===== src/rtl/fmt_parse_pkg.sv =====
// Shared types and constants for the formatted-number parser.
// Radix codes mirror the %d/%h/%b selectors of the text producer.
package fmt_parse_pkg;

  typedef enum logic [1:0] {
    RADIX_DEC  = 2'd0,
    RADIX_HEX  = 2'd1,
    RADIX_BIN  = 2'd2,
    RADIX_RSVD = 2'd3
  } radix_t;

  typedef enum logic [1:0] {
    ST_IDLE  = 2'd0,
    ST_ACCUM = 2'd1,
    ST_EMIT  = 2'd2
  } state_t;

  localparam logic [7:0] ASCII_SP    = 8'h20;
  localparam logic [7:0] ASCII_COMMA = 8'h2C;
  localparam logic [7:0] ASCII_LF    = 8'h0A;
  localparam logic [7:0] ASCII_CR    = 8'h0D;

  function automatic logic [4:0] radix_base(
    input radix_t r
  );
    logic [4:0] b;
    unique case (r)
      RADIX_DEC: b = 5'd10;
      RADIX_HEX: b = 5'd16;
      RADIX_BIN: b = 5'd2;
      default:   b = 5'd0;
    endcase
    return b;
  endfunction

endpackage


===== src/rtl/ascii_digit_decode.sv =====
// Combinational ASCII classifier: delimiter detect plus
// digit value and validity for the selected radix.
module ascii_digit_decode
  import fmt_parse_pkg::*;
(
  input  logic [7:0] ch,
  input  radix_t     radix,
  output logic [3:0] digit,
  output logic       is_digit,
  output logic       is_delim
);

  logic dec_c;
  logic lo_c;
  logic up_c;
  logic bin_c;

  assign dec_c = (ch >= 8'h30) && (ch <= 8'h39);
  assign lo_c  = (ch >= 8'h61) && (ch <= 8'h66);
  assign up_c  = (ch >= 8'h41) && (ch <= 8'h46);
  assign bin_c = (ch == 8'h30) || (ch == 8'h31);

  assign is_delim = (ch == ASCII_SP)
                 || (ch == ASCII_COMMA)
                 || (ch == ASCII_LF)
                 || (ch == ASCII_CR);

  always_comb begin
    digit = 4'd0;
    unique case (1'b1)
      dec_c:   digit = 4'(ch - 8'h30);
      lo_c:    digit = 4'(ch - 8'h57);
      up_c:    digit = 4'(ch - 8'h37);
      default: digit = 4'd0;
    endcase
  end

  always_comb begin
    is_digit = 1'b0;
    unique case (radix)
      RADIX_DEC: is_digit = dec_c;
      RADIX_HEX: is_digit = dec_c | lo_c | up_c;
      RADIX_BIN: is_digit = bin_c;
      default:   is_digit = 1'b0;
    endcase
  end

endmodule


===== src/rtl/fmt_num_parser.sv =====
// Parses delimited dec/hex/bin ASCII tokens into WIDTH-bit values
// and emits them on a valid/ready stream with ovf/err/eol flags.
module fmt_num_parser
  import fmt_parse_pkg::*;
#(
  parameter int WIDTH = 8
) (
  input  logic             clk,
  input  logic             rst_n,
  input  logic [1:0]       radix,
  input  logic             in_valid,
  output logic             in_ready,
  input  logic [7:0]       in_char,
  output logic             out_valid,
  input  logic             out_ready,
  output logic [WIDTH-1:0] out_value,
  output logic             out_ovf,
  output logic             out_err,
  output logic             out_eol
);

  state_t           state;
  radix_t           rdx;
  radix_t           rsel;
  logic [WIDTH-1:0] acc;
  logic             ovf;
  logic             err;
  logic [3:0]       digit;
  logic             is_digit;
  logic             is_delim;
  logic             fire;
  logic [WIDTH+3:0] base;
  logic [WIDTH+3:0] mac;

  assign in_ready = !out_valid;
  assign fire     = in_valid && in_ready;

  // First char of a token decodes with the live radix input.
  assign rsel = (state == ST_IDLE) ? radix_t'(radix) : rdx;

  ascii_digit_decode u_dec (
    .ch       (in_char),
    .radix    (rsel),
    .digit    (digit),
    .is_digit (is_digit),
    .is_delim (is_delim)
  );

  assign base = (WIDTH+4)'(radix_base(rdx));
  assign mac  = ({4'b0, acc} * base)
              + (WIDTH+4)'(digit);

  always_ff @(posedge clk or negedge rst_n) begin
    if (!rst_n) begin
      state     <= ST_IDLE;
      rdx       <= RADIX_DEC;
      acc       <= '0;
      ovf       <= 1'b0;
      err       <= 1'b0;
      out_valid <= 1'b0;
      out_value <= '0;
      out_ovf   <= 1'b0;
      out_err   <= 1'b0;
      out_eol   <= 1'b0;
    end else begin
      unique case (state)
        ST_IDLE: begin
          if (fire && !is_delim) begin
            rdx   <= rsel;
            acc   <= is_digit ? WIDTH'(digit) : '0;
            err   <= !is_digit;
            ovf   <= 1'b0;
            state <= ST_ACCUM;
          end
        end
        ST_ACCUM: begin
          if (fire) begin
            if (is_delim) begin
              out_value <= acc;
              out_ovf   <= ovf;
              out_err   <= err;
              out_eol   <= (in_char == ASCII_LF);
              out_valid <= 1'b1;
              state     <= ST_EMIT;
            end else if (is_digit) begin
              acc <= mac[WIDTH-1:0];
              if (|mac[WIDTH+3:WIDTH]) ovf <= 1'b1;
            end else begin
              err <= 1'b1;
            end
          end
        end
        ST_EMIT: begin
          if (out_ready) begin
            out_valid <= 1'b0;
            state     <= ST_IDLE;
          end
        end
        default: state <= ST_IDLE;
      endcase
    end
  end

endmodule


===== config.mk =====
export PLATFORM = asap7
export DESIGN_NAME = fmt_num_parser
export DESIGN_NICKNAME = d
export VERILOG_FILES = /design/src/rtl/fmt_parse_pkg.sv /design/src/rtl/ascii_digit_decode.sv /design/src/rtl/fmt_num_parser.sv
export SDC_FILE = /design/constraint.sdc
export NUM_CORES = 1
export LEC_CHECK = 0
export ABC_AREA = 1
export BUFFER_PORTS_ARGS = -buffer_cell BUFx2_ASAP7_75t_R
export CORE_MARGIN = 1.5
export CORE_UTILIZATION = 65
export CORNER = TC
export DETAILED_ROUTE_END_ITERATION = 7
export GPL_TIMING_DRIVEN = 1
export PLACE_DENSITY = 0.88
export SETUP_SLACK_MARGIN = 50.0
export SKIP_LAST_GASP = 1
export SLEW_MARGIN = 20
export SYNTH_ARGS = -nofsm -noshare
export SYNTH_HDL_FRONTEND = slang
export SYNTH_SLANG_ARGS = --single-unit

===== constraint.sdc =====
# times in ps, capacitances in fF
create_clock -name clk -period 1054 [get_ports clk]
set_input_delay 316.2 -clock clk [delete_from_list [all_inputs] [get_ports clk]]
set_output_delay 316.2 -clock clk [all_outputs]
set_load 0.5 [all_outputs]

Word-level counts from Yosys, hierarchy flattened --
Cells that the tools add are included.
Word-level totals: flip-flop bits (word level) 26, bits in latches 0, bits in writable memories 0, ROM bits 0, output and inout bits 13, word-level logic and storage cells 98, memories kept 0
Operators by class: add/sub/neg operators 4, $mul 1, divide/modulo/power cells 0, magnitude comparators 6, equal/unequal tests 20, shift-type cells 0, mux-type cells 30, bitwise gates (word level) 2, reduce and logical (&&, ||, !) cells 25
Operators by type and width (number):
- == test 8 x 6 -> 1 bit, second input constant | 4
- 2-to-1 mux 8 bit | 4
- == test 8 x 4 -> 1 bit, second input constant | 2
- >= comparator 8 x 7 -> 1 bit, second input constant | 2
- <= comparator 8 x 7 -> 1 bit, second input constant | 2
- one-hot mux 8 bit (2 select lines) | 1
- one-hot mux 5 bit (3 select lines) | 1
- != test 2 bit, second input constant | 7
- adder 12 x 4 -> 12 bit | 1
- multiplier 8 x 5 -> 12 bit | 1
- 2-to-1 mux 1 bit | 12
- one-hot mux 4 bit (3 select lines) | 1
- 2-to-1 mux 2 bit | 5
- AND reduction 5 bit | 2
- >= comparator 8 x 6 -> 1 bit, second input constant | 1
- <= comparator 8 x 6 -> 1 bit, second input constant | 1
- AND reduction 4 bit | 2
- subtractor 4 x 3 -> 4 bit, second input constant | 2
- == test 2 x 1 -> 1 bit, second input constant | 3
- == test 2 bit, second input constant | 3
- zero test 2 bit | 3
- one-hot mux 1 bit (2 select lines) | 3
- one-hot mux 2 bit (3 select lines) | 1
- AND reduction 6 bit | 1
- 12 further kinds | 23

Logic depth before layout (Yosys ltp) --
Gate-level depths: netlist of the first run.
depth after elaboration 10, mapped depth 19

By module --
From an unflattened synthesis of the first run, not the netlist that was laid out.
Second synthesis, totals: cell total of the unflattened synthesis 318, area, all modules 38.739 sq um
By module, submodules not included:
- fmt_num_parser | instances 1, cells each 273, area each 33.986 sq um, sequential area each 9.856 sq um
- ascii_digit_decode | instances 1, cells each 45, area each 4.753 sq um, sequential area each 0.000 sq um

Worst setup path after synthesis of the first run --
OpenSTA, ideal clock, no wires.
path kind input-to-reg, from input in_char[0], to register ovf, arrival 671.4 ps, data required time 1030.0 ps, path slack 358.6 ps, cell stages on the path 19, buffers on the path 1, path through BUFx4f -> NAND2x2 -> NOR2x1 -> INVx1 -> NAND3x2 -> AOI21x1 -> NAND2x2 -> INVx1 -> AOI21x1 -> OAI21x1 -> INVx1 -> FAx1 -> OAI21x1 -> AOI21x1 -> OAI21x1 -> XOR2x2 -> OAI21x1 -> OAI21x1 -> AOI21x1
On the way: cells in the longest elaborated chain, start to end 8, elaborated cells on any way between the ends 35, classes of those cells 4 x add/sub; 6 x order compare; 10 x eq/ne; 2 x mux; 2 x bitwise; 11 x reduce/logical
Ends and longest elaborated chain:
- start, declared | line fmt_num_parser.sv:13 | input logic [7:0] in_char,
- parallel branches: the longest is 7 deep, another holds adder 12 x 4 -> 12 bit
- AND reduction 6 bit (no source line) (*)
- end signal, assigned | line fmt_num_parser.sv:58 | ovf <= 1'b0;
- end signal, assigned | line fmt_num_parser.sv:72 | ovf <= 1'b0;
- end signal, assigned | line fmt_num_parser.sv:87 | if (|mac[WIDTH+3:WIDTH]) ovf <= 1'b1;
- end, declared | line fmt_num_parser.sv:26 | logic ovf;
Every way passes the cells marked *. A chain may end at the register's enable or synchronous reset.

Final worst setup path of the first run --
from input in_char[2], to register ovf
The elaborated chain is that of the path after synthesis.

==> summary.txt, run 1 <==
Power and ir drop
  • Internal: 107 uW
  • Net switching power: 107 uW
  • P_leak: 31.8 nW
  • Sw Share: 50.2%
  • PwrDens: 5020 nW/um2
  • VDD IR max: between 0.001 and 0.0015 V
  • Combinational power share: 68.0%
  • Sequential power share: 26.7%
  • Clock share of power: 5.3%

Detailed routing
  • Routed vias/inst: 6.37
  • Uppermost layer routed: M5
  • Residual DRC: 0
  • M3 wire len: roughly 350 um
  • M4 routed WL: 67 um
  • M2 WL: between 200 and 250 um
  • WL/cell: between 1.5 and 2 um
  • DRT iter0 DRCs: 65
  • Pre-antenna DRT Iters: 3
  • Final WL: around 680 um
  • Post-route ant nets: 0
  • Via count: 2769

Critical path
  • Critical Path End Type: flop
  • R2R Setup Slk: a little over 500 ps
  • Cells on worst reg2reg path: 15
  • Crit path DAT: 708 ps
  • CP Max Fanout: 6
  • Worst Setup Start Kind: primary input
  • WS Path Type: in -> reg
  • Worst endpoint required time: 1086 ps

Clocking
  • Worst-skew pair later-pin latency: 50 ps
  • TritonCTS clock tree: done
  • Hold buffers post-CTS: 0
  • Root buffer cell: BUFx2
  • Worst-path clk slew: 41 ps
  • # Post-CTS Setup Buffers: 0
  • Max H-tree Level: 1
  • Cts repair resizes: 0
  • TritonCTS buffer count: 3
  • CTS max path bufs: 2
  • Clock Sinks: 26

Logic synthesis
  • Post-Syn Area per Cell: between 0.1 and 0.15 um2
  • Post-synthesis compound-gate area fraction: between 20 and 30%
  • Area share of fa/ha/maj cells after synthesis: 1.05%
  • Simple-Gate Fraction of Synth Area: a little under a third
  • Post-Syn Instances: 334
  • XOR/XNOR share of the synthesized area: between 4 and 5%
  • Largest family of logic cells by synthesized area: simple AND/OR/NAND/NOR gates
  • Yosys reg bits: 26
  • Synthesized area: about 39 um2
  • Sequential area share after synthesis: 25.4%
  • Synth warn: 1
  • Yosys cell types: 39
  • FFs w/ async S/R, synth: 100%
  • Main synth FF type: DFFASRHQNx1

STA
  • Final setup vio count: 0
  • Fin crit period: 676 ps
  • Unrepaired setup endpoints after global routing: no
  • Hold Vio Cnt, Final: 0
  • Peak Freq: between 1 and 1.5 GHz
  • Slew @ Worst Pin: roughly 120 ps
  • Setup TNS: 0 ps
  • WHS: 61.3 ps
  • Clock Skew: 4.46 ps
  • Final worst path period share: 64.1%
  • Fin. max-slew vios: 0
  • Rel. slew slack: 63.0%

Floorplan
  • Total Die Area: between 100 and 150 um2
  • Die Wd: about 11 um
  • I/O pin total: 27
  • Core box area: 58.0 um2
  • Chip height: 10.7 um
  • Initial Util: 67.1%
  • Rows: 28

Cells and area
  • Fraction of layout cells with a size suffix above 1: 20.8%
  • Fillers: 328
  • Final #Nets: a little under 400
  • Syn-to-layout area delta: 9.64%
  • Number of inserted diodes: 0

Run
  • Maxcap violations: 0

Global route
  • First-pass GRT wire length: ~1200 um
  • Largest net degree at the start of global routing: 27
  • Vias in the first global route: ~2700
  • Total GRT Usage: 7.63%
  • Congestion Overflow GR: 0

Outcome
  • Status: complete, no violations

Placed design
  • Hpwl dp: 584 um
  • IO buf count: 26
  • Final GP Congestion: 0.530

Min path
  • Hold path cells: 1
  • Worst Hold Class: reg -> reg
-- registers in the layout, summed over array words and instances, names as in the netlist --
register,cells
ovf,1
out_err,1
out_valid,1
state,2
out_ovf,1
acc,8
out_value,8
out_eol,1
rdx,2
err,1
-- power by group through the flow --
stage / combinational (mW) / sequential (mW) / clock, mW
after global routing: 0.153 / 0.0578 / 0.0118
after floorplan: 0.132 / 0.0542 / 0
after detailed placement: 0.145 / 0.0582 / 0
after CTS: 0.146 / 0.0571 / 0.0113
final: 0.145 / 0.0571 / 0.0113
after global placement: 0.143 / 0.0577 / 0
-- per-stage QoR --
stage / cell area (um2) / power (mW) / cells / setup WS (ps) / util [%]
3_5_place_dp: 42.4 / 0.203 / 432 / 320 / 73.1
3_3_place_gp: 42.4 / 0.201 / 432 / 333 / 73.1
2_1_floorplan: 40.0 / 0.186 / 359 / 359 / -
6_report: 42.6 / 0.214 / 435 / 378 / 73.5
4_1_cts: 42.6 / 0.214 / 435 / 377 / 73.5
5_1_grt: 42.6 / 0.223 / 435 / 362 / 73.5
-- logic make-up after synthesis --
group / count (synthesis)
buffers and inverters: 80
and+or+nand+nor: 121
other: 1
xor gates and xnor gates: 11
DFF: 26
adders and majority gates: 2
AOI/OAI and AO/OA: 93
-- cell usage after synthesis, types with 2 or more instances --
library cell   n  area (um2)
XNOR2x2        3       0.481
AO21x1        34        2.97
AND2x2        12        1.05
NAND3x1        6       0.962
INVx4          2       0.175
DFFASRHQNx1   26        9.86
NAND2x1       26        2.27
XOR2x2         8        1.28
OA21x2         7       0.714
AO22x1         2       0.262
OR3x1          4       0.350
BUFx6f         2       0.292
FAx1           2       0.408
BUFx4f         2       0.233
OAI22x1        2       0.292
AND5x1         2       0.233
AOI22x1        4       0.583
NOR2x1        43        3.76
INVx2          4       0.233
OAI21x1       19        2.22
NOR3x1         6       0.962
INVx1         63        2.76
AO32x1         3       0.350
NOR2x2         4       0.583
BUFx2          3       0.219
NAND2x2        5       0.729
AND3x1        11       0.962
AOI21x1       18        2.10
-- metal layers --
layer / GRT usage [%] / vias up
M1: - / 1127
M2: 16.9 / 1481
M3: 16.2 / 147
M4: 1.64 / 14
M5: 2.14 / 0
M6: 0 / 0
M7: 0 / -
-- critical path, cell delays in order --
cell	delay [ps]
BUFx2	22
INVx1	18
NOR2x1	19
INVx1	18
NAND3x2	28
AOI21x1	30
NAND2x2	23
INVx1	13
AOI21x1	19
OAI21x1	19
INVx1	18
FAx1	34
OAI21x1	24
AOI21x1	20
OAI21x1	17
XOR2x2	30
OAI21x1	9
OAI21x1	12
AOI21x1	15
-- layout make-up --
| cell class | instances | area (um2) | share of cell area (%) |
|---|---|---|---|
| inverters | 71 | 3.41 | 8.01 |
| repair buffers | 26 | 1.90 | 4.45 |
| flip-flops and latches | 26 | 9.86 | 23.1 |
| tie cells | 26 | 1.14 | 2.67 |
| well taps | 56 | 1.63 | 3.83 |
| multi-input cells | 227 | 24.5 | 57.4 |
| clock buffers | 3 | 0.219 | 0.513 |
-- cell usage in the layout (no fill, tap or decap), types with 5 or more instances in the layout --
master / instances
NAND3x1: 6
BUFx2: 29
INVx1: 63
OA21x2: 7
DFFASRHQNx1: 26
TIEHIx1: 26
NAND2x2: 5
XOR2x2: 8
NAND2x1: 26
NOR2x1: 43
AND2x2: 12
AOI21x1: 18
NOR3x1: 6
AO21x1: 34
AND3x1: 11
OAI21x1: 19
-- path summary, 6_finish.rpt --
check / start / end
worst max register to register: rdx[0] / ovf
worst max-delay path: in_char[2] / ovf
min in group asynchronous: rst_n / out_valid
worst min register to register: acc[2] / acc[2]
worst min-delay path: acc[2] / acc[2]
max in group asynchronous: rst_n / acc[2]
Power figures use the tool's default switching activity.
==> inputs of run 2 (changes only) <==
CORE_UTILIZATION = 61   (was 65)
PLACE_DENSITY = 0.83   (was 0.88)
clock period = 650 ps   (was 1054 ps; I/O delays follow)
==> run 2 against run 1 <==
Against the previous run:
- clock power is 60% higher
- non-clock buffer count stayed put
- sequential share of layout area about the same
- largest cell class unchanged
- global-route usage down 0.56 points
- core utilization shrank 4.9 points
- first-iteration DRC count up 7.7%
- count of clock-buffer cells in the layout is the same
- sequential cell count stayed put
- sequential power up 63%
- power increased by 62%
- final cell count increased by 0.46%
- highest routed layer unchanged
- die area rose by 4.7%
==> summary.txt, run 2 (synthesized netlist as in run 1, its figures left out) <==
Clocking
  • TritonCTS clock tree: done
  • TritonCTS buffer count: 3
  • Worst-skew pair later-pin latency: 49 ps
  • Cts repair resizes: 0
  • Hold buffers post-CTS: 0
  • Root buffer cell: BUFx2
  • Worst-path clk slew: 41 ps
  • Max H-tree Level: 1
  • # Post-CTS Setup Buffers: 0
  • CTS max path bufs: 2
  • Clock Sinks: 26

Cells and area
  • Fillers: 347
  • Core Util, Final: 68.7%
  • Syn-to-layout area delta: 9.79%
  • Finished Layout Cells: 437
  • Top flop regs: acc (8), out_value (8)
  • Number of inserted diodes: 0
  • Design Area, Final: 42.7 um2
  • Most frequent cells in the layout: INVx1, NOR2x1, AO21x1, BUFx2
  • Final #Nets: just under 400
  • Fraction of layout cells with a size suffix above 1: 20.8%
  • Commonest non-fill, non-tap cell in the layout: INVx1

Critical path
  • Crit. Startpoint: in_char[2]
  • R2R Setup Slk: 98 ps
  • Worst path bufs/invs: 5
  • CP dominant cell by count: OAI21x1
  • CP max stage cell: FAx1
  • Crit path DAT: 586 ps
  • Top delay family on crit path: compound AO/OA/AOI/OAI gates
  • Number of cells on the critical path: 19
  • Worst endpoint required time: 682 ps
  • CP Max Fanout: 6
  • Critical Path End Type: flop
  • Crit path capture: ovf
  • FF-to-FF Start: rdx[0]
  • Crit-path max cell delay: 33 ps
  • Cells on worst reg2reg path: 15
  • R2r endpoint: ovf
  • Worst Setup Start Kind: primary input
  • Crit-path cells: BUFx2 > INVx1 > NOR2x1 > INVx1 > NAND3x2 > AOI21x1 > NAND2x2 > INVx1 > AOI21x1 > OAI21x1 > INVx1 > FAx1 > OAI21x1 > AOI21x1 > OAI21x1 > XOR2x2 > OAI21x1 > OAI21x1 > AOI21x1
  • WS Path Type: in -> reg

Min path
  • Worst Hold Class: reg -> reg

STA
  • Rel. slew slack: 64.5%
  • Clock Skew: 4.35 ps
  • Final setup vio count: 0
  • Unrepaired setup endpoints after global routing: no
  • Slew @ Worst Pin: approximately 110 ps
  • Fin. max-slew vios: 0
  • Setup TNS: 0 ps
  • Hold Vio Cnt, Final: 0
  • Fin worst setup slack: around 96 ps
  • WHS: 59.8 ps
  • Final worst path period share: 85.2%
  • Fin crit period: 554 ps
  • Peak Freq: 1.80 GHz

Detailed routing
  • DRT iter0 DRCs: 70
  • WL/cell: around 1.6 um
  • Residual DRC: 0
  • Post-route ant nets: 0
  • Via count: 2841
  • Pre-antenna DRT Iters: 3
  • Routed vias/inst: 6.50
  • Final WL: 696 um

Placed design
  • Hpwl dp: approximately 600 um
  • DP Area: between 40 and 50 um2
  • Final GP Congestion: 0.539
  • DP Cell Count: 434
  • Setup WS pre-CTS: around 38 ps
  • IO buf count: 26

Floorplan
  • Core box area: ~62 um2
  • Total Die Area: 121 um2
  • Rows: 29
  • Chip height: 11.0 um
  • I/O pin total: 27
  • Die Wd: 11.0 um
  • Initial Util: 62.5%

Global route
  • Total GRT Usage: 7.07%
  • Congestion Overflow GR: 0
  • M3 Use GR: 14.8%
  • M4 Use GR: 1.12%
  • First-pass GRT wire length: 1160 um
  • GRT busiest layer: M2
  • GR Util M2: between 15 and 20%
  • Vias in the first global route: 2581
  • Largest net degree at the start of global routing: 27

Power and ir drop
  • Pwr Total: roughly 350 uW
  • VDD IR max: 0.00200 V
  • PwrDens: slightly above 8000 nW/um2
  • P_leak: 31.8 nW

Outcome
  • Status: complete, no violations

Run
  • Maxcap violations: 0
[run 2: worst min-delay path by stage]
stage | start | endpoint | slack (ps) | depth (start not counted)
global placement | acc[2] | acc[2] | 63 | 1
CTS | acc[2] | acc[2] | 60 | 1
floorplan | ovf | ovf | 58 | 1
detailed placement | acc[2] | acc[2] | 63 | 1
global route | acc[2] | acc[2] | 63 | 1
finish | acc[2] | acc[2] | 60 | 1
[run 2: area by class of cell]
| class | instances | area, um2 | share of cell area [%] |
|---|---|---|---|
| inverter | 71 | 3.41 | 7.99 |
| clock buffer | 3 | 0.219 | 0.512 |
| tie | 26 | 1.14 | 2.66 |
| multi-input combinational | 227 | 24.5 | 57.3 |
| timing repair buffer | 26 | 1.90 | 4.44 |
| tap | 58 | 1.69 | 3.96 |
| sequential | 26 | 9.86 | 23.1 |
[run 2: layer usage]
| metal | up-vias | wire length, um |
|---|---|---|
| M1 | 1127 | - |
| M5 | 0 | 15 |
| M7 | - | 0 |
| M6 | 0 | 0 |
| M4 | 14 | 59 |
| M3 | 157 | 352 |
| M2 | 1543 | 267 |
[run 2: power breakdown]
group / internal, mW / switching [mW] / total, mW
clock: 0.00486 / 0.0133 / 0.0181
combinational: 0.0967 / 0.140 / 0.237
sequential: 0.0712 / 0.0215 / 0.0928
